This run uses the IHP SG13G2 PDK with a modified .lib file. The gates' delay, capacitance and power values were changed, so the results differ from those of the original IHP SG13G2. The other PDK files (.lef, .gds, wire RC) are unchanged.

**src/rtl/ddr_axi_pkg.sv**
```systemverilog
// Shared types and constants for the DDR model AXI address merger.
package ddr_axi_pkg;

  localparam logic ATYPE_WR = 1'b1;
  localparam logic ATYPE_RD = 1'b0;

  localparam int unsigned ID_W       = 8;
  localparam int unsigned LEN_W      = 8;
  localparam int unsigned SIZE_W     = 3;
  localparam int unsigned BURST_W    = 2;
  localparam int unsigned LOCK_W     = 2;
  localparam int unsigned ADDR_MAX_W = 64;

  // addr is sized for the widest supported AW; the top truncates on output
  typedef struct packed {
    logic [ID_W-1:0]       id;
    logic [ADDR_MAX_W-1:0] addr;
    logic [LEN_W-1:0]      len;
    logic [SIZE_W-1:0]     size;
    logic [BURST_W-1:0]    burst;
    logic [LOCK_W-1:0]     lock;
    logic                  atype;
  } ddr_acmd_t;

  function automatic logic [3:0] cnt_next(input logic [3:0] cnt, input logic inc, input logic dec);
    if (inc && !dec) return cnt + 4'd1;
    if (dec && !inc && cnt != '0) return cnt - 4'd1;
    return cnt;
  endfunction

endpackage

```
**src/rtl/ddr_rr_arb2.sv**
```systemverilog
// Two-requester round-robin arbiter (write/read); the pointer always moves away
// from the side just granted, so it toggles when both were requesting.
module ddr_rr_arb2 (
  input  logic clk,
  input  logic resetn,
  input  logic en,
  input  logic req_wr,
  input  logic req_rd,
  output logic gnt_wr,
  output logic gnt_rd
);

  logic ptr_wr;

  always_comb begin
    gnt_wr = en & req_wr & (~req_rd | ptr_wr);
    gnt_rd = en & req_rd & (~req_wr | ~ptr_wr);
  end

  always_ff @(posedge clk or negedge resetn) begin
    if (!resetn)               ptr_wr <= 1'b1;
    else if (gnt_wr | gnt_rd)  ptr_wr <= gnt_rd;
  end

endmodule

```
**src/rtl/ddr_axi_addr_merger.sv**
```systemverilog
// Merges AXI AW/AR into the DDR model's single registered address channel.
// Define WRITE_PRIORITY_EN for fixed write priority instead of round-robin.
module ddr_axi_addr_merger
  import ddr_axi_pkg::*;
#(
  parameter int unsigned MAX_OUTSTANDING = 4,
  parameter int unsigned AW              = 32
) (
  input  logic               mem_clk,
  input  logic               resetn,
  input  logic [ID_W-1:0]    s_awid,
  input  logic [AW-1:0]      s_awaddr,
  input  logic [LEN_W-1:0]   s_awlen,
  input  logic [SIZE_W-1:0]  s_awsize,
  input  logic [BURST_W-1:0] s_awburst,
  input  logic [LOCK_W-1:0]  s_awlock,
  input  logic               s_awvalid,
  output logic               s_awready,
  input  logic [ID_W-1:0]    s_arid,
  input  logic [AW-1:0]      s_araddr,
  input  logic [LEN_W-1:0]   s_arlen,
  input  logic [SIZE_W-1:0]  s_arsize,
  input  logic [BURST_W-1:0] s_arburst,
  input  logic [LOCK_W-1:0]  s_arlock,
  input  logic               s_arvalid,
  output logic               s_arready,
  output logic [ID_W-1:0]    aid_0,
  output logic [AW-1:0]      aaddr_0,
  output logic [LEN_W-1:0]   alen_0,
  output logic [SIZE_W-1:0]  asize_0,
  output logic [BURST_W-1:0] aburst_0,
  output logic [LOCK_W-1:0]  alock_0,
  output logic               atype_0,
  output logic               avalid_0,
  input  logic               aready_0,
  input  logic               bvalid_0,
  input  logic               bready_0,
  input  logic               rvalid_0,
  input  logic               rready_0,
  input  logic               rlast_0,
  output logic [3:0]         wr_outstanding,
  output logic [3:0]         rd_outstanding,
  output logic               err_underflow
);

  typedef enum logic {EMPTY, FULL} slot_state_t;

  localparam logic [3:0] MAX_CNT = 4'(MAX_OUTSTANDING);

  slot_state_t state_q, state_d;
  ddr_acmd_t   cmd_q, cmd_d;
  logic        slot_free, wr_ok, rd_ok, grant_wr, grant_rd;
  logic        wr_inc, wr_dec, rd_inc, rd_dec;

  assign slot_free = (state_q == EMPTY) | (avalid_0 & aready_0);
  assign wr_ok     = s_awvalid & (wr_outstanding < MAX_CNT);
  assign rd_ok     = s_arvalid & (rd_outstanding < MAX_CNT);

`ifdef WRITE_PRIORITY_EN
  assign grant_wr = slot_free & wr_ok;
  assign grant_rd = slot_free & rd_ok & ~wr_ok;
`else
  ddr_rr_arb2 u_arb (
    .clk    (mem_clk),
    .resetn (resetn),
    .en     (slot_free),
    .req_wr (wr_ok),
    .req_rd (rd_ok),
    .gnt_wr (grant_wr),
    .gnt_rd (grant_rd)
  );
`endif

  assign s_awready = slot_free & grant_wr;
  assign s_arready = slot_free & grant_rd;

  always_ff @(posedge mem_clk or negedge resetn) begin
    if (!resetn) state_q <= EMPTY;
    else         state_q <= state_d;
  end

  always_comb begin
    state_d = state_q;
    unique case (state_q)
      EMPTY: if (s_awready | s_arready) state_d = FULL;
      FULL:  if (slot_free)             state_d = (s_awready | s_arready) ? FULL : EMPTY;
      default: state_d = EMPTY;
    endcase
  end

  always_comb begin
    avalid_0 = (state_q == FULL);
  end

  always_comb begin
    cmd_d = '0;
    if (grant_wr) begin
      cmd_d.id    = s_awid;
      cmd_d.addr  = ADDR_MAX_W'(s_awaddr);
      cmd_d.len   = s_awlen;
      cmd_d.size  = s_awsize;
      cmd_d.burst = s_awburst;
      cmd_d.lock  = s_awlock;
      cmd_d.atype = ATYPE_WR;
    end else begin
      cmd_d.id    = s_arid;
      cmd_d.addr  = ADDR_MAX_W'(s_araddr);
      cmd_d.len   = s_arlen;
      cmd_d.size  = s_arsize;
      cmd_d.burst = s_arburst;
      cmd_d.lock  = s_arlock;
      cmd_d.atype = ATYPE_RD;
    end
  end

  // Loading only on a handshake keeps fields stable while stalled
  always_ff @(posedge mem_clk or negedge resetn) begin
    if (!resetn)                     cmd_q <= '0;
    else if (s_awready | s_arready)  cmd_q <= cmd_d;
  end

  assign aid_0    = cmd_q.id;
  assign aaddr_0  = AW'(cmd_q.addr);
  assign alen_0   = cmd_q.len;
  assign asize_0  = cmd_q.size;
  assign aburst_0 = cmd_q.burst;
  assign alock_0  = cmd_q.lock;
  assign atype_0  = cmd_q.atype;

  assign wr_inc = s_awvalid & s_awready;
  assign wr_dec = bvalid_0 & bready_0;
  assign rd_inc = s_arvalid & s_arready;
  assign rd_dec = rvalid_0 & rready_0 & rlast_0;

  always_ff @(posedge mem_clk or negedge resetn) begin
    if (!resetn) begin
      wr_outstanding <= '0;
      rd_outstanding <= '0;
      err_underflow  <= 1'b0;
    end else begin
      wr_outstanding <= cnt_next(wr_outstanding, wr_inc, wr_dec);
      rd_outstanding <= cnt_next(rd_outstanding, rd_inc, rd_dec);
      if ((wr_dec & ~wr_inc & (wr_outstanding == '0)) |
          (rd_dec & ~rd_inc & (rd_outstanding == '0)))
        err_underflow <= 1'b1;
    end
  end

endmodule
```
**config.mk**
```make
export PLATFORM = ihp-sg13g2
export DESIGN_NAME = ddr_axi_addr_merger
export DESIGN_NICKNAME = d
export VERILOG_FILES = /design/src/rtl/ddr_axi_pkg.sv /design/src/rtl/ddr_rr_arb2.sv /design/src/rtl/ddr_axi_addr_merger.sv
export SDC_FILE = /design/constraint.sdc
export NUM_CORES = 1
export LEC_CHECK = 0
export BUFFER_PORTS_ARGS = -buffer_cell sg13g2_buf_4
export CAP_MARGIN = 30
export CELL_PAD_IN_SITES_DETAIL_PLACEMENT = 0
export CELL_PAD_IN_SITES_GLOBAL_PLACEMENT = 1
export CORE_ASPECT_RATIO = 0.5
export CORE_MARGIN = 20
export CORE_UTILIZATION = 35
export CTS_BUF_LIST = sg13g2_buf_2
export CTS_CLUSTER_DIAMETER = 100
export DETAILED_ROUTE_END_ITERATION = 10
export GPL_TIMING_DRIVEN = 0
export LIB_FILES = /design/modified/sg13g2_stdcell_typ_1p20V_25C.lib
export PLACE_DENSITY_LB_ADDON = 0.1
export SETUP_SLACK_MARGIN = 0.02
export SYNTH_ARGS = -nofsm -noshare
export SYNTH_HDL_FRONTEND = slang
export SYNTH_SLANG_ARGS = --single-unit
```
**constraint.sdc**
```tcl
create_clock -name mem_clk -period 1.1 [get_ports mem_clk]
set_input_delay 0.275 -clock mem_clk [delete_from_list [all_inputs] [get_ports mem_clk]]
set_output_delay 0.275 -clock mem_clk [all_outputs]
set_load 0.03 [all_outputs]
```
**ihp-sg13g2_excerpts/config.mk**
```make
# From ihp-sg13g2/config.mk (excerpt)
# The design's config.mk overrides what is set with ?=.
export DONT_USE_CELLS += \
sg13g2_lgcp_1 \
sg13g2_sighold \
sg13g2_slgcp_1 \
sg13g2_dfrbp_2
export CORE_MARGIN ?= 17.5
export PLACE_DENSITY ?= 0.65
export MIN_ROUTING_LAYER    ?= Metal2
export MAX_ROUTING_LAYER    ?= Metal5
```
**ihp-sg13g2_excerpts/tech.lef**
```lef
# From ihp-sg13g2/lef/sg13g2_tech.lef (excerpt)
LAYER Metal1
  TYPE ROUTING ;
  DIRECTION HORIZONTAL ;
  PITCH 0.42 ;
  WIDTH 0.16 ;
END Metal1
LAYER Metal2
  TYPE ROUTING ;
  DIRECTION VERTICAL ;
  PITCH 0.48 ;
  WIDTH 0.20 ;
END Metal2
LAYER Metal3
  TYPE ROUTING ;
  DIRECTION HORIZONTAL ;
  PITCH 0.42 ;
  WIDTH 0.20 ;
END Metal3
LAYER Metal4
  TYPE ROUTING ;
  DIRECTION VERTICAL ;
  PITCH 0.48 ;
  WIDTH 0.20 ;
END Metal4
LAYER Metal5
  TYPE ROUTING ;
  DIRECTION HORIZONTAL ;
  PITCH 0.42 ;
  WIDTH 0.20 ;
END Metal5
# From ihp-sg13g2/lef/sg13g2_stdcell.lef (excerpt)
SITE CoreSite
  CLASS CORE ;
  SIZE 0.48 BY 3.78 ;
END CoreSite
```
**ihp-sg13g2_excerpts/setRC.tcl**
```tcl
# From ihp-sg13g2/setRC.tcl (excerpt)
# Resistance in kohm and capacitance in pF, per um of wire. Final timing uses extracted values instead.
set_layer_rc -layer Metal2 -resistance 2.53519E-03 -capacitance 1.69121E-04
set_layer_rc -layer Metal3 -resistance 1.54329E-03 -capacitance 1.82832E-04
set_layer_rc -layer Metal4 -resistance 6.31424E-04 -capacitance 1.66454E-04
set_layer_rc -layer Metal5 -resistance 6.84051E-04 -capacitance 8.57431E-05
set_wire_rc -signal -resistance 2.07259E-03 -capacitance 1.73072E-04
set_wire_rc -clock -resistance 2.48603E-03 -capacitance 1.44812E-04
```
**ihp-sg13g2_excerpts/modified/cells.lib**
```liberty
/* Modified .lib (not the original IHP SG13G2 values) */
/* Excerpt of the modified library that the flow read. Cells: for some kinds of gate, the type with
   the most total area after synthesis of the first run. It also covers part of the worst setup path
   after synthesis of the first run. Some of that path's arcs have their delay table, with only the
   index points near the path's slews and loads. The other tables are samples, cut to their first
   index points. Everything else is left out. */
/* /design/modified/sg13g2_stdcell_typ_1p20V_25C.lib (modified) */
library (sg13g2_stdcell_typ_1p20V_25C) {
  delay_model : table_lookup;
  capacitive_load_unit (1,pf);
  leakage_power_unit : "1pW";
  time_unit : "1ns";
  voltage_unit : "1V";
  nom_voltage : 1.2;
  power_lut_template (POWER_7x7ds1) {
    variable_1 : input_transition_time;
    variable_2 : total_output_net_capacitance;
  }
  lu_table_template (TIMING_DELAY_7x7ds1) {
    variable_1 : input_net_transition;
    variable_2 : total_output_net_capacitance;
  }
  power_lut_template (passive_POWER_7x1ds1) {
    variable_1 : input_transition_time;
  }
  cell (sg13g2_a22oi_1) {
    area : 10.8486;
    cell_leakage_power : 87.485;
    pin (Y) {
      direction : "output";
      function : "!((A1*A2)+(B1*B2))";
      timing () {
        related_pin : "A1";
        timing_sense : negative_unate;
        timing_type : combinational;
        cell_rise (TIMING_DELAY_7x7ds1) {
          index_1 ("0.0186, 0.0966, 0.174");
          index_2 ("0.001, 0.0234, 0.039");
          values ( \
            "0.0584013, 0.200394, 0.2978", \
            "0.0885902, 0.236364, 0.334174", \
            "0.106543, 0.266305, 0.364989" \
          );
        }
      }
      internal_power () {
        related_pin : "B2";
        rise_power (POWER_7x7ds1) {
          index_1 ("0.0186, 0.0966");
          index_2 ("0.001, 0.0234, 0.039");
          values ( \
            "0.00405644, 0.00443948, 0.00442099", \
            "0.00364133, 0.00408502, 0.00417973" \
          );
        }
      }
    }
    pin (A1) {
      direction : "input";
      capacitance : 0.00422091;
    }
    pin (A2) {
      direction : "input";
      capacitance : 0.00421014;
    }
    pin (B1) {
      direction : "input";
      capacitance : 0.0041315;
    }
    pin (B2) {
      direction : "input";
      capacitance : 0.00410093;
    }
  }
  cell (sg13g2_and3_1) {
    area : 12.7008;
    cell_leakage_power : 82.1307;
    pin (X) {
      direction : "output";
      function : "(A*B*C)";
      timing () {
        related_pin : "A";
        timing_sense : positive_unate;
        timing_type : combinational;
        cell_rise (TIMING_DELAY_7x7ds1) {
          index_1 ("0.0186, 0.0966, 0.174");
          index_2 ("0.001, 0.0234, 0.039");
          values ( \
            "0.0800114, 0.147302, 0.186429", \
            "0.108313, 0.176058, 0.215441", \
            "0.128916, 0.198027, 0.23743" \
          );
        }
      }
    }
    pin (A) {
      direction : "input";
      capacitance : 0.00245965;
    }
    pin (B) {
      direction : "input";
      capacitance : 0.00243898;
    }
    pin (C) {
      direction : "input";
      capacitance : 0.00244681;
    }
  }
  cell (sg13g2_buf_1) {
    area : 7.2576;
    cell_leakage_power : 65.087;
    pin (X) {
      direction : "output";
      function : "A";
      timing () {
        related_pin : "A";
        timing_sense : positive_unate;
        timing_type : combinational;
        cell_rise (TIMING_DELAY_7x7ds1) {
          index_1 ("0.0186, 0.0966");
          index_2 ("0.0234, 0.039, 0.0648, 0.108, 0.18");
          values ( \
            "0.0807205, 0.111224, 0.161573, 0.245678, 0.385853", \
            "0.10446, 0.135012, 0.185283, 0.269517, 0.409623" \
          );
        }
      }
    }
    pin (A) {
      direction : "input";
      capacitance : 0.00239919;
    }
  }
  cell (sg13g2_dfrbpq_1) {
    area : 48.9888;
    cell_leakage_power : 393.097;
    pin (Q) {
      direction : "output";
      function : "IQ";
      timing () {
        related_pin : "CLK";
        timing_sense : non_unate;
        timing_type : rising_edge;
        cell_rise (TIMING_DELAY_7x7ds1) {
          index_1 ("0.0186, 0.0966, 0.174");
          index_2 ("0.001, 0.0234, 0.039");
          values ( \
            "0.0984766, 0.13958, 0.166869", \
            "0.122146, 0.163612, 0.190974", \
            "0.138318, 0.179707, 0.207063" \
          );
        }
      }
    }
    pin (CLK) {
      direction : "input";
      capacitance : 0.00254811;
      internal_power () {
        rise_power (passive_POWER_7x1ds1) {
          index_1 ("0.0186, 0.0966");
          values ( \
            "0.00894791, 0.00863501" \
          );
        }
      }
    }
    pin (D) {
      direction : "input";
      capacitance : 0.00130605;
    }
    pin (RESET_B) {
      direction : "input";
      capacitance : 0.00467973;
    }
    ff (IQ,IQN) {
      clear : "RESET_B'";
      clocked_on : "CLK";
      next_state : "D";
    }
  }
  cell (sg13g2_inv_1) {
    area : 5.4432;
    cell_leakage_power : 60.4831;
    pin (Y) {
      direction : "output";
      function : "!(A)";
      timing () {
        related_pin : "A";
        timing_sense : negative_unate;
        timing_type : combinational;
        cell_rise (TIMING_DELAY_7x7ds1) {
          index_1 ("0.0186, 0.0966, 0.174");
          index_2 ("0.001, 0.0234, 0.039");
          values ( \
            "0.0168631, 0.0696155, 0.105072", \
            "0.0326634, 0.104451, 0.14132", \
            "0.0405566, 0.132045, 0.173214" \
          );
        }
      }
    }
    pin (A) {
      direction : "input";
      capacitance : 0.00387106;
    }
  }
  cell (sg13g2_mux2_1) {
    area : 18.144;
    cell_leakage_power : 113.316;
    pin (X) {
      direction : "output";
      function : "(!S*A0)+(S*A1)";
      timing () {
        related_pin : "A0";
        timing_sense : positive_unate;
        timing_type : combinational;
        cell_rise (TIMING_DELAY_7x7ds1) {
          index_1 ("0.0186, 0.0966, 0.174");
          index_2 ("0.001, 0.0234, 0.039");
          values ( \
            "0.06221, 0.117818, 0.152772", \
            "0.0901744, 0.146045, 0.181074", \
            "0.109204, 0.165778, 0.20092" \
          );
        }
      }
    }
    pin (A0) {
      direction : "input";
      capacitance : 0.00369813;
    }
    pin (A1) {
      direction : "input";
      capacitance : 0.00383653;
    }
    pin (S) {
      direction : "input";
      capacitance : 0.00671691;
    }
  }
  cell (sg13g2_nand2_1) {
    area : 7.2576;
    cell_leakage_power : 51.1847;
    pin (Y) {
      direction : "output";
      function : "!(A*B)";
      internal_power () {
        related_pin : "B";
        rise_power (POWER_7x7ds1) {
          index_1 ("0.0186, 0.0966, 0.174");
          index_2 ("0.001, 0.0234");
          values ( \
            "0.00174552, 0.00187754", \
            "0.00160901, 0.00175573", \
            "0.00171311, 0.00170054" \
          );
        }
      }
    }
    pin (A) {
      direction : "input";
      capacitance : 0.00389601;
    }
    pin (B) {
      direction : "input";
      capacitance : 0.00402046;
    }
  }
  cell (sg13g2_nand2b_2) {
    area : 14.5152;
    pin (Y) {
      direction : "output";
      function : "!(!A_N*B)";
      timing () {
        related_pin : "A_N";
        timing_sense : positive_unate;
        timing_type : combinational;
        cell_rise (TIMING_DELAY_7x7ds1) {
          index_1 ("0.0186, 0.0966");
          index_2 ("0.001, 0.0468, 0.078");
          values ( \
            "0.0543203, 0.108984, 0.143815", \
            "0.0858512, 0.141018, 0.175866" \
          );
        }
      }
    }
    pin (A_N) {
      direction : "input";
      capacitance : 0.00296957;
    }
    pin (B) {
      direction : "input";
      capacitance : 0.00758114;
    }
  }
  cell (sg13g2_nand3_1) {
    area : 9.072;
    pin (Y) {
      direction : "output";
      function : "!(A*B*C)";
      timing () {
        related_pin : "B";
        timing_sense : negative_unate;
        timing_type : combinational;
        cell_fall (TIMING_DELAY_7x7ds1) {
          index_1 ("0.0186, 0.0966");
          index_2 ("0.001, 0.0234");
          values ( \
            "0.0426518, 0.150914", \
            "0.0634407, 0.178452" \
          );
        }
      }
    }
    pin (A) {
      direction : "input";
      capacitance : 0.00388769;
    }
    pin (B) {
      direction : "input";
      capacitance : 0.00406281;
    }
    pin (C) {
      direction : "input";
      capacitance : 0.00402188;
    }
  }
  cell (sg13g2_nor2_1) {
    area : 7.2576;
    pin (Y) {
      direction : "output";
      function : "!(A+B)";
      timing () {
        related_pin : "A";
        timing_sense : negative_unate;
        timing_type : combinational;
        cell_rise (TIMING_DELAY_7x7ds1) {
          index_1 ("0.0186, 0.0966");
          index_2 ("0.001, 0.0234");
          values ( \
            "0.0440453, 0.181563", \
            "0.0688911, 0.214242" \
          );
        }
      }
    }
    pin (A) {
      direction : "input";
      capacitance : 0.00370963;
    }
    pin (B) {
      direction : "input";
      capacitance : 0.00356125;
    }
  }
  cell (sg13g2_nor3_1) {
    area : 9.072;
    cell_leakage_power : 68.4606;
    pin (Y) {
      direction : "output";
      function : "!(A+B+C)";
    }
    pin (A) {
      direction : "input";
      capacitance : 0.0036734;
    }
    pin (B) {
      direction : "input";
      capacitance : 0.00368716;
    }
    pin (C) {
      direction : "input";
      capacitance : 0.00353649;
    }
  }
  cell (sg13g2_o21ai_1) {
    area : 9.072;
    cell_leakage_power : 74.7176;
    pin (Y) {
      direction : "output";
      function : "!((A1+A2)*B1)";
      timing () {
        related_pin : "A1";
        timing_sense : negative_unate;
        timing_type : combinational;
        cell_rise (TIMING_DELAY_7x7ds1) {
          index_1 ("0.0186, 0.0966, 0.174");
          index_2 ("0.001, 0.0234");
          values ( \
            "0.0761993, 0.254935", \
            "0.108697, 0.291876", \
            "0.129828, 0.323492" \
          );
        }
      }
    }
    pin (A1) {
      direction : "input";
      capacitance : 0.00310183;
    }
    pin (A2) {
      direction : "input";
      capacitance : 0.00307335;
    }
    pin (B1) {
      direction : "input";
      capacitance : 0.00295286;
    }
  }
  cell (sg13g2_or3_1) {
    area : 12.7008;
    cell_leakage_power : 99.9769;
    pin (X) {
      direction : "output";
      function : "(A+B+C)";
      timing () {
        related_pin : "A";
        timing_sense : positive_unate;
        timing_type : combinational;
        cell_rise (TIMING_DELAY_7x7ds1) {
          index_1 ("0.0186, 0.0966, 0.174");
          index_2 ("0.001, 0.0234, 0.039");
          values ( \
            "0.0568096, 0.116333, 0.154798", \
            "0.092789, 0.15266, 0.191089", \
            "0.11725, 0.178082, 0.216478" \
          );
        }
      }
    }
    pin (A) {
      direction : "input";
      capacitance : 0.0028796;
    }
    pin (B) {
      direction : "input";
      capacitance : 0.00280567;
    }
    pin (C) {
      direction : "input";
      capacitance : 0.00266742;
    }
  }
  cell (sg13g2_xnor2_1) {
    area : 14.5152;
    cell_leakage_power : 124.651;
    pin (Y) {
      direction : "output";
      function : "!(A^B)";
      timing () {
        related_pin : "A";
        timing_sense : non_unate;
        timing_type : combinational;
        cell_rise (TIMING_DELAY_7x7ds1) {
          index_1 ("0.0186, 0.0966, 0.174");
          index_2 ("0.001, 0.0234, 0.039");
          values ( \
            "0.0609236, 0.208785, 0.309509", \
            "0.0917703, 0.244813, 0.345944", \
            "0.110933, 0.275931, 0.377936" \
          );
        }
      }
    }
    pin (A) {
      direction : "input";
      capacitance : 0.00500339;
    }
    pin (B) {
      direction : "input";
      capacitance : 0.0045286;
    }
  }
}
```
# results with the modified .lib
## Yosys cells after proc, flatten, opt, wreduce, memory -nomap -nowiden

Cells that the tools add are included.

| cells by class | value |
|---|---|
| shifts and indexed selects | 0 |
| equality and inequality tests | 0 |
| bitwise gates (word level) | 30 |
| reductions and logical operators | 16 |
| multiply operators | 0 |
| add/sub/neg operators | 4 |
| magnitude comparators | 2 |
| div/mod/pow operators | 0 |
| mux-type cells | 18 |

Operators by type and width:

| kind | count |
|---|---|
| 88-bit two-way mux | 1 |
| 4-bit two-way mux | 8 |
| 1-bit AND | 18 |
| 4-bit by 1-bit adder with 4-bit output (second input constant) | 2 |
| 4-bit logical NOT | 2 |
| 4-bit by 3-bit less-than comparator with 1-bit output (second input constant) | 2 |
| 1-bit two-way mux | 8 |
| 4-bit nonzero test | 2 |
| 4-bit by 1-bit subtractor with 4-bit output (second input constant) | 2 |
| 1-bit logical AND | 6 |
| 1-bit inverter | 6 |
| 1-bit bitwise OR | 6 |
| 1-bit logical NOT | 4 |
| 2-bit nonzero test | 2 |
| 1-bit one-hot mux with 2 select lines | 1 |

| word-level totals | value |
|---|---|
| register bits after elaboration | 67 |
| ROM bits | 0 |
| bits in latches | 0 |
| output and inout port bits | 68 |
| input bits | 120 |
| memories kept | 0 |
| logic and storage cells | 82 |
| bits in writable memories | 0 |

## Logic depth before layout (Yosys ltp)

Gate-level depths: netlist of the first run.

| depth | value |
|---|---|
| depth in word-level cells | 14 |
| gate-level depth with buffers | 8 |
| gate-level depth less buffers | 5 |

## Hierarchy

From an unflattened synthesis of the first run, not the netlist that was laid out.

| unflattened totals | value |
|---|---|
| cells, all modules | 395 |
| area total of the unflattened synthesis | 6208.8 sq um |

Modules (own cells, without submodules):

| module | sequential area each (sq um) | area an instance (sq um) | instances | cells an instance |
|---|---|---|---|---|
| ddr_axi_addr_merger | 3233.3 | 6092.6 | 1 | 387 |
| ddr_rr_arb2 | 49.0 | 116.1 | 1 | 8 |

## Least setup slack after synthesis of the first run

No wires, ideal clock.

| timing path | value |
|---|---|
| path kind | input to output |
| start point | input port aready_0 |
| end point | output port s_awready |
| data required time | 825 ps |
| path buffers | 2 |
| path slack | 46 ps |
| data arrival time | 779 ps |
| stages on the path | 5 |
| cells stage by stage | nand2b_2 > nand3_1 > nor2_1 > buf_1 > buf_1 |

| on the way | value |
|---|---|
| longest elaborated chain between the ends | 5 |

Ends and longest elaborated chain:

| item | line | RTL |
|---|---|---|
| start, declared | ddr_axi_addr_merger.sv:35 | `input logic aready_0,` |
| 1-bit AND (*) | ddr_axi_addr_merger.sv:55 | `assign slot_free = (state_q == EMPTY) \| (avalid_0 & aready_0);` |
| 1-bit bitwise OR (*) | ddr_axi_addr_merger.sv:55 |  |
| 1-bit AND (2 in a row) | ddr_rr_arb2.sv:16 | `gnt_wr = en & req_wr & (~req_rd \| ptr_wr);` |
| 1-bit AND (*) | ddr_axi_addr_merger.sv:74 | `assign s_awready = slot_free & grant_wr;` |
| end, declared | ddr_axi_addr_merger.sv:18 | `output logic s_awready,` |

Every way passes the cells marked *; elsewhere a longest branch is shown, timed or not.

## Worst setup path in the final report of the first run

| timing path | value |
|---|---|
| start point | register rd_outstanding[3] |
| end point | output port s_arready |

| on the way | value |
|---|---|
| longest elaborated chain between the ends | 5 |

Ends and longest elaborated chain:

| item | line | RTL |
|---|---|---|
| start, declared | ddr_axi_addr_merger.sv:42 | `output logic [3:0] rd_outstanding,` |
| start signal, assigned | ddr_axi_addr_merger.sv:142 | `rd_outstanding <= cnt_next(rd_outstanding, rd_inc, rd_dec);` |
| 4-bit by 3-bit less-than comparator with 1-bit output | ddr_axi_addr_merger.sv:57 | `assign rd_ok = s_arvalid & (rd_outstanding < MAX_CNT);` |
| 1-bit AND | ddr_axi_addr_merger.sv:57 |  |
| 1-bit AND (2 in a row) | ddr_rr_arb2.sv:17 | `gnt_rd = en & req_rd & (~req_wr \| ~ptr_wr);` |
| 1-bit AND | ddr_axi_addr_merger.sv:75 | `assign s_arready = slot_free & grant_rd;` |
| end, declared | ddr_axi_addr_merger.sv:26 | `output logic s_arready,` |

Every way passes these cells.

## Cells and area after synthesis of the first run, for the excerpt's cell types

Cells by type:

| cell type | count | total area (sq um) |
|---|---|---|
| dfrbpq_1 | 67 | 3282.2 |
| nand2_1 | 115 | 834.6 |
| a22oi_1 | 58 | 629.2 |
| buf_1 | 13 | 94.3 |
| nor3_1 | 7 | 63.5 |
| and3_1 | 4 | 50.8 |
| nor2_1 | 7 | 50.8 |
| nand2b_2 | 2 | 29.0 |
| nand3_1 | 3 | 27.2 |
| or3_1 | 2 | 25.4 |
| mux2_1 | 1 | 18.1 |
| o21ai_1 | 2 | 18.1 |
| inv_1 | 3 | 16.3 |
| xnor2_1 | 1 | 14.5 |
| other types (14) | 32 | 352.0 |
| total | 317 | 5506.3 |

## Cell delays on the worst setup path before layout of the first run

No wires, ideal clock.

| start of the path | value |
|---|---|
| path kind | input to output |
| input arrival | 0.2750 ns |

Arc by arc:

| cell type | pins | transitions | input transition (ns) | load (pF) | arc delay (ns) | arrival at the output (ns) |
|---|---|---|---|---|---|---|
| nand2b_2 | A_N -> Y | rise -> rise | 0.0000 | 0.0124 | 0.0603 | 0.3353 |
| nand3_1 | B -> Y | rise -> fall | 0.0363 | 0.0099 | 0.0909 | 0.4262 |
| nor2_1 | A -> Y | fall -> rise | 0.0866 | 0.0024 | 0.0749 | 0.5011 |
| buf_1 | A -> X | rise -> rise | 0.0486 | 0.0249 | 0.0929 | 0.5940 |
| buf_1 | A -> X | rise -> rise | 0.0770 | 0.0675 | 0.1846 | 0.7786 |

| at the end point | value |
|---|---|
| data arrival time | 0.7786 ns |
| data required time | 0.8250 ns |
| path slack | 0.0464 ns |

# results with the modified .lib
==> results of run 1 <==
cell usage after synthesis, drive strengths merged:
master | n | area (um2)
o21ai | 2 | 18.1
nor2 | 9 | 72.6
inv | 3 | 16.3
a21oi | 3 | 27.2
a22oi | 58 | 629
nand2b | 3 | 38.1
xnor2 | 1 | 14.5
a221oi | 1 | 14.5
nand3 | 3 | 27.2
dfrbpq | 67 | 3280
and2 | 2 | 18.1
or2 | 2 | 18.1
and3 | 4 | 50.8
nor4 | 5 | 65.3
nor2b | 3 | 27.2
or3 | 2 | 25.4
nand3b | 2 | 25.4
buf | 21 | 178
mux2 | 1 | 18.1
nand2 | 115 | 835
a21o | 2 | 25.4
nor3 | 8 | 79.8
sequential cells by signal, indices dropped and copies added, names as in the netlist:
name	flops
aid_0	8
u_arb.ptr_wr	1
asize_0	3
avalid_0	1
aburst_0	2
alen_0	8
aaddr_0	32
alock_0	2
atype_0	1
wr_outstanding	4
rd_outstanding	4
err_underflow	1
routing by layer:
layer | global-route usage (%) | part of all wire [%] | vias up | wire [um]
Metal1 | - | - | 1687 | -
Metal2 | 20.1 | 50 | 1437 | 8790
Metal3 | 14.4 | 48 | 40 | 8360
Metal4 | 0.315 | 2.2 | 0 | 379
Metal5 | 0 | 0 | - | 0
power breakdown:
part | total [W] | internal (W) | switching [W]
clock network | 0.00136 | 0.000772 | 0.000593
registers | 0.00433 | 0.00387 | 0.000456
logic | 0.00496 | 0.00265 | 0.00231
total | 0.0107 | 0.00729 | 0.00336
per-stage QoR:
| stage | util (%) | setup WS [ps] | TNS [ps] |
|---|---|---|---|
| final | 61.4 | 33.1 | 0 |
| after global routing | 61.4 | -62.8 | -106 |
| after CTS | 61.5 | -36.0 | -36.0 |
| after detailed placement | 57.3 | -352 | -13640 |
| after global placement | 55.8 | -267 | -5440 |
| after floorplan | - | 46.4 | 0 |
worst max-delay path, stage by stage, from the launching register on:
cell and delay, ps:
sg13g2_dfrbpq_2 120, sg13g2_nor2_2 80, sg13g2_nand3_1 60, sg13g2_buf_2 70, sg13g2_nor2_2 90, sg13g2_buf_2 80
sg13g2_buf_8 50
layout make-up:
type / count / area [um2]
Inverter: 3 / 16.3
Multi-Input combinational cell: 226 / 2040
Sequential cell: 67 / 3290
Buffer: 21 / 220
Fill cell: 791 / 5680
Timing Repair Buffer: 240 / 3220
Clock buffer: 30 / 272
cells by family after synthesis:
group / after synthesis / synth area share (%)
xor gates and xnor gates: 1 / 0.264
DFF: 67 / 59.6
buffers and inverters: 24 / 3.53
muxes: 1 / 0.330
and+or+nand+nor: 158 / 23.3
AOI/OAI and AO/OA: 66 / 13.0
what timing repair did:
| item | CTS | global route |
|---|---|---|
| pin swaps | 11 | 8 |
| setup buffers | 22 | 3 |
| resized for setup | 30 | 12 |
| endpoints found under the setup margin | 58 | 50 |
path summary, 6_finish.rpt:
path                       cells past startpoint  slack [ps]                            end
min                                            3         160         aaddr_0[2]$_DFFE_PN0P_
max reg2reg                                    9         100  wr_outstanding[0]$_DFFE_PN0P_
max                                            6          30                      s_arready
max in group asynchronous                      4         470        aaddr_0[26]$_DFFE_PN0P_
min reg2reg                                    1         220      err_underflow$_DFFE_PN0P_
min in group asynchronous                      3         390        aaddr_0[19]$_DFFE_PN0P_
==> out/metrics.json, run 1 <==
{
  "status": {"value": "finished with violations"},
  "failed_checks": {"value": "max-fanout violations"},
  "total_power": {"value": 0.0107, "unit": "W"},
  "via_count_of_the_routed_design": {"value": 3164},
  "rows": {"value": 22},
  "synth_register_bits": {"value": 67},
  "cts_buffer_depth": {"value": 2},
  "numPlacedInstances": {"value": 534},
  "final_antenna_net_count": {"value": 0},
  "drt-pass1-iter-count": {"value": 4},
  "die_height": {"value": 129, "unit": "um"},
  "die_w": {"value": 217, "unit": "um"},
  "layout_worst_path_cycle_share": {"value": 97.0, "unit": "%"},
  "io_pins": {"value": 188},
  "synth-seq-area-share": {"value": 59.6, "unit": "%"},
  "worst_skew_pair.late_latency": {"value": 230, "unit": "ps"},
  "timing.rr.start": {"value": "wr_outstanding[2]$_DFFE_PN0P_"},
  "f_max": {"value": 937, "unit": "MHz"},
  "fraction_of_final_layout_cells_with_drive_strength_greater_than_1": {"value": 43.4, "unit": "%"},
  "worst_setup_path_startpoint": {"value": "rd_outstanding[3]$_DFFE_PN0P_"},
  "period_needed": {"value": 1070, "unit": "ps"},
  "cts_inserted_buffers": {"value": 17},
  "detail_route.iter0.violations": {"value": 124},
  "initial_utilization": {"value": 37.4, "unit": "%"},
  "antenna_cells_inserted": {"value": 0},
  "clk_transition_reported_paths": {"value": 50, "unit": "ps"},
  "num_tap_cells": {"value": 0},
  "final_slew_viol_count": {"value": 0},
  "netlist_instances": {"value": 317},
  "cts_max_level": {"value": 4},
  "fp.coreArea": {"value": 0.0147, "unit": "mm2"},
  "layout.cells.most_common": {"value": "sg13g2_buf_4"},
  "drc_errors": {"value": 0},
  "timing.max_slew.rel_slack": {"value": 92.2, "unit": "%"},
  "synth_fp_nets": {"value": 437},
  "final_nets": {"value": 696},
  "holdWs": {"value": 158, "unit": "ps"},
  "min-delay-start": {"value": "s_awaddr[2]"},
  "areaGrowthSynthToFinish": {"value": 64.3, "unit": "%"},
  "fanout_violations": {"value": 1},
  "critPathRequiredTime": {"value": 820, "unit": "ps"},
  "place_area": {"value": 0.00844, "unit": "mm2"},
  "first_global_vias": {"value": 3405},
  "yosysWarnings": {"value": 1},
  "most_used_cells_in_the_layout_excluding_fill_and_tap_cells": {"value": "sg13g2_buf_4, sg13g2_nand2_1, sg13g2_dfrbpq_1, sg13g2_a22oi_1"},
  "post_synth_instance_area": {"value": 0.00551, "unit": "mm2"},
  "total_leakage_power": {"value": 316, "unit": "nW"},
  "post_synth_num_cell_types": {"value": 28},
  "min-delay-path-class": {"value": "in -> reg"},
  "final_hold_viol_count": {"value": 0},
  "final-setup-viol-count": {"value": 0},
  "crit_path_end_kind": {"value": "primary output"},
  "detail_route.wl_per_cell": {"value": 29.9, "unit": "um"},
  "cap_viol_max_count": {"value": 0},
  "routed_wl": {"value": 17.5, "unit": "mm"},
  "grt-ovfl-total": {"value": 0},
  "antenna_found_initial": {"value": 0},
  "groute.usage.overall": {"value": 8.49, "unit": "%"},
  "vdd_drop_max": {"value": 23.8, "unit": "mV"},
  "root_buffer": {"value": "sg13g2_buf_2"},
  "routed_via_density": {"value": 5.39},
  "worst-setup-path-type": {"value": "reg -> out"},
  "pwr_density_cell": {"value": 1180, "unit": "mW/mm2"},
  "cts_num_sinks": {"value": 67},
  "globalplace.congestion": {"value": 0.585},
  "timing.clock.skew": {"value": 5.33, "unit": "ps"},
  "layout.cells.non_filler": {"value": 587},
  "syn_avg_cell_area": {"value": 17.4, "unit": "um2"},
  "cp_data_arrival_time": {"value": 790, "unit": "ps"},
  "die-area": {"value": 0.0280, "unit": "mm2"},
  "hpwlAfterDp": {"value": 14.2, "unit": "mm"},
  "critical_path_peak_fanout": {"value": 4},
  "setup_repair_after_global_routing_missed_its_margin": {"value": "yes"},
  "cts.hold.buffers_added": {"value": 0},
  "grt_start_max_net_pins": {"value": 17},
  "finish.instance_area": {"value": 0.00905, "unit": "mm2"},
  "tritoncts": {"value": "built"},
  "grt_first_pass_wirelength": {"value": 25.6, "unit": "mm"},
  "worstMarginPinSlew": {"value": 196, "unit": "ps"},
  "worst_setup_path_start_kind": {"value": "flop"},
  "port_buffers": {"value": 187}
}
Note: power is estimated with default switching activity, not from simulation.
==> inputs of run 2 (changes only) <==
--- a/config.mk
+++ b/config.mk
@@ -7,2 +7,3 @@
 export LEC_CHECK = 0
+export ABC_AREA = 1
 export BUFFER_PORTS_ARGS = -buffer_cell sg13g2_buf_4
@@ -13,3 +14,3 @@
 export CORE_MARGIN = 20
-export CORE_UTILIZATION = 35
+export CORE_UTILIZATION = 36
 export CTS_BUF_LIST = sg13g2_buf_2
==> constraint.sdc (replaced) <==
create_clock -name mem_clk -period 1.17 [get_ports mem_clk]
set_input_delay 0.0585 -clock mem_clk [delete_from_list [all_inputs] [get_ports mem_clk]]
set_output_delay 0.0585 -clock mem_clk [all_outputs]
set_load 0.03 [all_outputs]
# results with the modified .lib
==> run 2 against run 1 <==
Effect of this change:
- the run still ends with max-fanout violations unresolved
- sequential cell count is the same
- final area grew 24%
- core utilization grew 9.1 points
- combinational power grew 18%
- via count grew 26%
- non-clock buffer count grew 101
- register-to-register slack is essentially flat
- clock skew is essentially flat
- sequential share of layout area shrank 7.1 points
- worst setup slack gained 74 ps
- critical path type is now reg -> reg
- largest cell class unchanged
==> out/metrics.json, run 2 <==
{
  "status": {"value": "finished with violations"},
  "failed_checks": {"value": "max-fanout violations"},
  "n_fill_cell": {"value": 743},
  "final_slew_viol_count": {"value": 0},
  "cts_buffer_depth": {"value": 2},
  "pre_cts_slack": {"value": -57.3, "unit": "ps"},
  "routed_wl": {"value": 21.0, "unit": "mm"},
  "synth_register_bits": {"value": 67},
  "drt-pass1-iter-count": {"value": 4},
  "setup_repair_after_global_routing_missed_its_margin": {"value": "no"},
  "yosysWarnings": {"value": 1},
  "grt_first_pass_wirelength": {"value": 31.5, "unit": "mm"},
  "worst_path_largest_cell_delay": {"value": 130, "unit": "ps"},
  "first_global_vias": {"value": 4253},
  "worst_path_dominant_cell_family": {"value": "buffers and inverters"},
  "cap_viol_max_count": {"value": 0},
  "syn_avg_cell_area": {"value": 15.5, "unit": "um2"},
  "cp_data_arrival_time": {"value": 1220, "unit": "ps"},
  "routed_via_density": {"value": 5.27},
  "place_area": {"value": 0.00902, "unit": "mm2"},
  "worst_skew_pair.late_latency": {"value": 230, "unit": "ps"},
  "total_leakage_power": {"value": 292, "unit": "nW"},
  "groute.usage.overall": {"value": 9.51, "unit": "%"},
  "fp.coreArea": {"value": 0.0159, "unit": "mm2"},
  "area_share_of_the_largest_cell_type_after_synthesis": {"value": 54.2, "unit": "%"},
  "layout_worst_path_cycle_share": {"value": 90.8, "unit": "%"},
  "crit_path_end_kind": {"value": "flop"},
  "synthTopCellsByCount": {"value": "sg13g2_nand2_1, sg13g2_nand3_1, sg13g2_dfrbpq_1"},
  "postSynth.topFlopCell": {"value": "sg13g2_dfrbpq_1"},
  "worst-setup-path-type": {"value": "reg -> reg"},
  "grt-ovfl-total": {"value": 0},
  "final_hold_viol_count": {"value": 0},
  "register_area": {"value": 0.00328, "unit": "mm2"},
  "multi_input_area": {"value": 0.00235, "unit": "mm2"},
  "cts_inserted_buffers": {"value": 17},
  "post_synth_num_cell_types": {"value": 21},
  "final_nets": {"value": 867},
  "synth.top_cells.by_area": {"value": "sg13g2_dfrbpq_1, sg13g2_nand3_1, sg13g2_nand2_1"},
  "port_buffers": {"value": 187},
  "antenna_found_initial": {"value": 0},
  "f_max": {"value": 941, "unit": "MHz"},
  "pwr_density_cell": {"value": 989, "unit": "mW/mm2"},
  "synth_fp_nets": {"value": 510},
  "fraction_of_the_core_area_covered_by_cells_at_the_end_of_the_flow": {"value": 70.5, "unit": "%"},
  "num_tap_cells": {"value": 0},
  "finish.instance_area": {"value": 0.0112, "unit": "mm2"},
  "fraction_of_final_layout_cells_with_drive_strength_greater_than_1": {"value": 35.4, "unit": "%"},
  "period_needed": {"value": 1060, "unit": "ps"},
  "final_antenna_net_count": {"value": 0},
  "worst_setup_path_start_kind": {"value": "flop"},
  "cts_num_sinks": {"value": 67},
  "timing.max_slew.rel_slack": {"value": 93.4, "unit": "%"},
  "die-area": {"value": 0.0294, "unit": "mm2"},
  "holdWs": {"value": 65.4, "unit": "ps"},
  "most_used_cells_in_the_layout_excluding_fill_and_tap_cells": {"value": "sg13g2_buf_4, sg13g2_nand2_1, sg13g2_nand3_1, sg13g2_dlygate4sd3_1, sg13g2_dfrbpq_1"},
  "post_synth_instance_area": {"value": 0.00606, "unit": "mm2"},
  "buf_inv_stages_crit_path": {"value": 6},
  "detail_route.wl_per_cell": {"value": 27.7, "unit": "um"},
  "layout.cells.most_common": {"value": "sg13g2_buf_4"},
  "final-setup-viol-count": {"value": 0},
  "vdd_drop_max": {"value": 28.4, "unit": "mV"},
  "antenna_cells_inserted": {"value": 0},
  "areaGrowthSynthToFinish": {"value": 85.2, "unit": "%"},
  "grt_start_max_net_pins": {"value": 17},
  "io_pins": {"value": 188},
  "root_buffer": {"value": "sg13g2_buf_2"},
  "die_height": {"value": 132, "unit": "um"},
  "fanout_violations": {"value": 1},
  "netlist_instances": {"value": 390},
  "crit_path_cell_trace": {"value": "inv_2 > nand3_1 > nor2b_2 > inv_1 > nand2_2 > buf_4 > buf_2 > buf_2 > buf_2 > nand3_1 > nand3_1"},
  "die_w": {"value": 223, "unit": "um"},
  "globalplace.congestion": {"value": 0.568},
  "critPathSlowestCell": {"value": "sg13g2_dfrbpq_1"},
  "synth_most_common_cell": {"value": "sg13g2_nand2_1"},
  "largest_register_ffs": {"value": 32},
  "synth.largest_area_cell": {"value": "sg13g2_dfrbpq_1"},
  "synth-seq-area-share": {"value": 54.2, "unit": "%"},
  "finalSetupTns": {"value": 0, "unit": "ps"},
  "clk_transition_reported_paths": {"value": 40, "unit": "ps"},
  "via_count_of_the_routed_design": {"value": 3995},
  "finalWorstSetupSlack": {"value": 108, "unit": "ps"},
  "worstMarginPinSlew": {"value": 165, "unit": "ps"},
  "critPathRequiredTime": {"value": 1320, "unit": "ps"},
  "rows": {"value": 23},
  "min-delay-path-class": {"value": "in -> async"},
  "detail_route.iter0.violations": {"value": 245},
  "drc_errors": {"value": 0},
  "cts_max_level": {"value": 4},
  "initial_utilization": {"value": 38.1, "unit": "%"},
  "timing.clock.skew": {"value": 4.87, "unit": "ps"},
  "hpwlAfterDp": {"value": 15.0, "unit": "mm"},
  "tritoncts": {"value": "built"},
  "critical_path_peak_fanout": {"value": 8}
}
-- run 2: changes by cell type in the layout (fill, tap and decap cells not counted), sizes merged, moves of 10 or more --
| cell | before | now |
|---|---|---|
| nand3 | 3 | 121 |
| inv | 3 | 18 |
| buf | 291 | 281 |
| nand2 | 115 | 140 |
| dlygate4sd3 | 0 | 111 |
| a22oi | 58 | 0 |
-- run 2: cell families after synthesis --
logic type / count (synthesis) / synth area share [%]
AO/OA/AOI/OAI: 4 / 0.719
AND/OR/NAND/NOR: 273 / 37.0
XOR/XNOR: 3 / 0.719
multiplexers: 1 / 0.300
flip-flops: 67 / 54.2
buffers and inverters: 42 / 7.07
-- run 2: repair_timing --
action	4_1_cts	5_1_grt
hold endpoints to repair	56	0
pin swaps	0	2
setup endpoints to repair	44	47
resized for setup	7	20
setup buffers	0	5
hold buffers	111	0
-- run 2: worst paths after layout --
check | depth (start not counted) | startpoint | slack (ps) | to
max in group asynchronous | 4 | resetn | 730 | alen_0[5]$_DFFE_PN0P_
hold / removal | 2 | resetn | 70 | alen_0[6]$_DFFE_PN0P_
setup reg to reg | 11 | rd_outstanding[2]$_DFFE_PN0P_ | 110 | asize_0[0]$_DFFE_PN0P_
setup / recovery | 11 | rd_outstanding[2]$_DFFE_PN0P_ | 110 | asize_0[0]$_DFFE_PN0P_
hold reg to reg | 2 | rd_outstanding[2]$_DFFE_PN0P_ | 210 | rd_outstanding[2]$_DFFE_PN0P_
min in group mem_clk | 4 | s_awvalid | 80 | u_arb.ptr_wr$_DFFE_PN1P_
-- run 2: per-layer routing --
layer | up-vias | wire length (um) | global-route usage (%)
Metal1 | 2055 | - | -
Metal3 | 74 | 8430 | 14.3
Metal4 | 2 | 489 | 0.227
Metal2 | 1864 | 12100 | 24.8
Metal5 | - | 8 | 0
-- run 2: per-stage QoR --
stage | total power [W] | std cells
3_5_place_dp | 0.00923 | 612
4_1_cts | 0.0110 | 753
2_1_floorplan | 0.00659 | 390
3_3_place_gp | 0.00898 | 577
6_report | 0.0111 | 758
5_1_grt | 0.0116 | 758
-- run 2: final cells by class --
cell class | instances | area share [%]
buffer | 24 | 2.90
clock buffer | 30 | 2.43
inverter | 18 | 0.938
multi-input combinational | 281 | 21.0
sequential | 67 | 29.3
timing repair buffer | 338 | 43.5
-- run 2: power by group --
| group | internal, W | switching, W | total (W) |
|---|---|---|---|
| registers | 0.00357 | 0.000394 | 0.00396 |
| logic | 0.00304 | 0.00279 | 0.00583 |
| clock network | 0.000726 | 0.000571 | 0.00130 |
==> inputs of run 3 (changes only) <==
CTS_CLUSTER_SIZE = 6   (was unset)
PLACE_DENSITY = 0.92   (was unset)
PLACE_DENSITY_LB_ADDON = unset   (was 0.1)
# results with the modified .lib
==> run 3 against run 2 <==
Effect of this change:
- the flow still finishes with violations (max-fanout violations)
- non-clock buffer count down 3
- via count up 6.4%
- clock power about the same
- hold slack worse by 36 ps
- combinational power about the same
- die area unchanged
- global-route usage up 0.56 points
- wire length up 8.1%
- sequential share of layout area up 0.086 points
- sequential power about the same
- total power up 0.38%
- final area down 0.29%
- critical endpoint is now aid_0[3]$_DFFE_PN0P_
- largest power group unchanged
==> out/metrics.json, run 3 (synthesis results as in run 2) <==
{
  "status": {"value": "finished with violations"},
  "failed_checks": {"value": "max-fanout violations"},
  "cap_viol_max_count": {"value": 0},
  "areaGrowthSynthToFinish": {"value": 84.6, "unit": "%"},
  "root_buffer": {"value": "sg13g2_buf_2"},
  "detail_route.iter0.violations": {"value": 318},
  "die_height": {"value": 132, "unit": "um"},
  "cp_data_arrival_time": {"value": 1240, "unit": "ps"},
  "holdWs": {"value": 29.3, "unit": "ps"},
  "io_pins": {"value": 188},
  "timing.clock.skew": {"value": 10.8, "unit": "ps"},
  "tritoncts": {"value": "built"},
  "final_nets": {"value": 864},
  "clk_transition_reported_paths": {"value": 50, "unit": "ps"},
  "drc_errors": {"value": 0},
  "hpwlAfterDp": {"value": 15.6, "unit": "mm"},
  "largest_register_ffs": {"value": 32},
  "groute.usage.overall": {"value": 10.1, "unit": "%"},
  "initial_utilization": {"value": 38.1, "unit": "%"},
  "grt_first_pass_wirelength": {"value": 33.0, "unit": "mm"},
  "cts_inserted_buffers": {"value": 17},
  "critPathRequiredTime": {"value": 1310, "unit": "ps"},
  "most_used_cells_in_the_layout_excluding_fill_and_tap_cells": {"value": "sg13g2_buf_4, sg13g2_nand2_1, sg13g2_nand3_1, sg13g2_dlygate4sd3_1, sg13g2_dfrbpq_1"},
  "rows": {"value": 23},
  "routed_via_density": {"value": 5.63},
  "worst-setup-path-type": {"value": "reg -> reg"},
  "critPathSlowestCell": {"value": "sg13g2_dfrbpq_1"},
  "crit_path_end_kind": {"value": "flop"},
  "crit_path_cell_trace": {"value": "inv_2 > nand3_1 > nor2b_2 > inv_1 > nand2_2 > inv_1 > buf_4 > buf_2 > buf_4 > buf_2 > nand2_1 > nand3_1"},
  "first_global_vias": {"value": 4365},
  "die-area": {"value": 0.0294, "unit": "mm2"},
  "pwr_density_cell": {"value": 995, "unit": "mW/mm2"},
  "globalplace.congestion": {"value": 0.558},
  "worst_path_largest_cell_delay": {"value": 140, "unit": "ps"},
  "drt-pass1-iter-count": {"value": 4},
  "f_max": {"value": 916, "unit": "MHz"},
  "final_hold_viol_count": {"value": 0},
  "cts_num_sinks": {"value": 67},
  "final_slew_viol_count": {"value": 0},
  "worstMarginPinSlew": {"value": 180, "unit": "ps"},
  "die_w": {"value": 223, "unit": "um"},
  "worst_path_dominant_cell_family": {"value": "buffers and inverters"},
  "vdd_drop_max": {"value": 15.1, "unit": "mV"},
  "fp.coreArea": {"value": 0.0159, "unit": "mm2"},
  "critical_path_peak_fanout": {"value": 8},
  "multi_input_area": {"value": 0.00235, "unit": "mm2"},
  "n_fill_cell": {"value": 693},
  "layout_worst_path_cycle_share": {"value": 93.3, "unit": "%"},
  "total_leakage_power": {"value": 302, "unit": "nW"},
  "register_area": {"value": 0.00328, "unit": "mm2"},
  "worst_skew_pair.late_latency": {"value": 230, "unit": "ps"},
  "grt_start_max_net_pins": {"value": 17},
  "layout.cells.most_common": {"value": "sg13g2_buf_4"},
  "antenna_found_initial": {"value": 0},
  "final_antenna_net_count": {"value": 0},
  "grt-ovfl-total": {"value": 0},
  "finalSetupTns": {"value": 0, "unit": "ps"},
  "buf_inv_stages_crit_path": {"value": 7},
  "via_count_of_the_routed_design": {"value": 4251},
  "final-setup-viol-count": {"value": 0},
  "num_tap_cells": {"value": 0},
  "fraction_of_final_layout_cells_with_drive_strength_greater_than_1": {"value": 35.1, "unit": "%"},
  "cts_max_level": {"value": 4},
  "setup_repair_after_global_routing_missed_its_margin": {"value": "yes"},
  "routed_wl": {"value": 22.7, "unit": "mm"},
  "antenna_cells_inserted": {"value": 0},
  "port_buffers": {"value": 187},
  "detail_route.wl_per_cell": {"value": 30.1, "unit": "um"},
  "fanout_violations": {"value": 1},
  "period_needed": {"value": 1090, "unit": "ps"},
  "min-delay-path-class": {"value": "in -> reg"},
  "worst_setup_path_start_kind": {"value": "flop"},
  "timing.max_slew.rel_slack": {"value": 92.8, "unit": "%"},
  "cts_buffer_depth": {"value": 2}
}
==> run 3: changes by cell type in the layout (fill, tap and decap cells not counted), sizes merged <==
cell / before / now
buf: 281 / 278
==> run 3: per-layer routing <==
metal / vias to the layer above / track usage (%) / routed length (um)
Metal4: 0 / 1.41 / 1330
Metal2: 2044 / 27.9 / 13300
Metal5: - / 0 / 0
Metal3: 159 / 13.0 / 8070
Metal1: 2048 / - / -
==> run 3: metrics by stage <==
stage	setup WS [ps]	util (%)	total power, W	cells	instance area (um2)
after floorplan	366	-	0.00659	390	6060
after global placement	299	55.2	0.00897	577	8770
after detailed placement	-43.6	56.8	0.00925	612	9020
after CTS	20.1	69.8	0.0109	752	11100
after global routing	-15.3	70.3	0.0117	755	11200
final	78.6	70.3	0.0111	755	11200
==> run 3: worst reg2reg max path, stage by stage, from the launching register on <==
cell             delay, ps
sg13g2_dfrbpq_1        140
sg13g2_inv_2            40
sg13g2_nand3_1         110
sg13g2_nor2b_2         120
sg13g2_inv_1            60
sg13g2_nand2_2          40
sg13g2_inv_1            60
sg13g2_buf_4            60
sg13g2_buf_2            90
sg13g2_buf_4            70
sg13g2_buf_2            90
sg13g2_nand2_1          50
sg13g2_nand3_1         100
==> run 3: cell type report <==
class / count / area share [%]
multi-input cells: 281 / 21.0
plain buffers: 24 / 2.90
clock buffers: 30 / 2.43
flip-flops and latches: 67 / 29.4
inverters: 18 / 0.925
repair buffers: 335 / 43.3
==> run 3: worst paths after layout <==
kind	cells after the start	startpoint	end	slack, ps
max in group asynchronous	5	resetn	aaddr_0[28]$_DFFE_PN0P_	470
min in group asynchronous	3	resetn	alen_0[7]$_DFFE_PN0P_	280
hold reg to reg	1	err_underflow$_DFFE_PN0P_	err_underflow$_DFFE_PN0P_	210
setup / recovery	12	rd_outstanding[2]$_DFFE_PN0P_	aid_0[3]$_DFFE_PN0P_	80
setup reg to reg	12	rd_outstanding[2]$_DFFE_PN0P_	aid_0[3]$_DFFE_PN0P_	80
hold / removal	3	aready_0	avalid_0$_DFF_PN0_	30
==> run 3: repair_timing <==
item	4_1_cts	5_1_grt
resized for setup	2	22
pin swaps	0	2
setup buffers	0	2
hold endpoints to repair	55	2
cloned	0	0
hold buffers	110	1
setup endpoints to repair	40	44
==> run 3: report_power, final <==
part	switching, W	internal, W
registers	0.000425	0.00357
logic	0.00285	0.00298
clock network	0.000573	0.000726
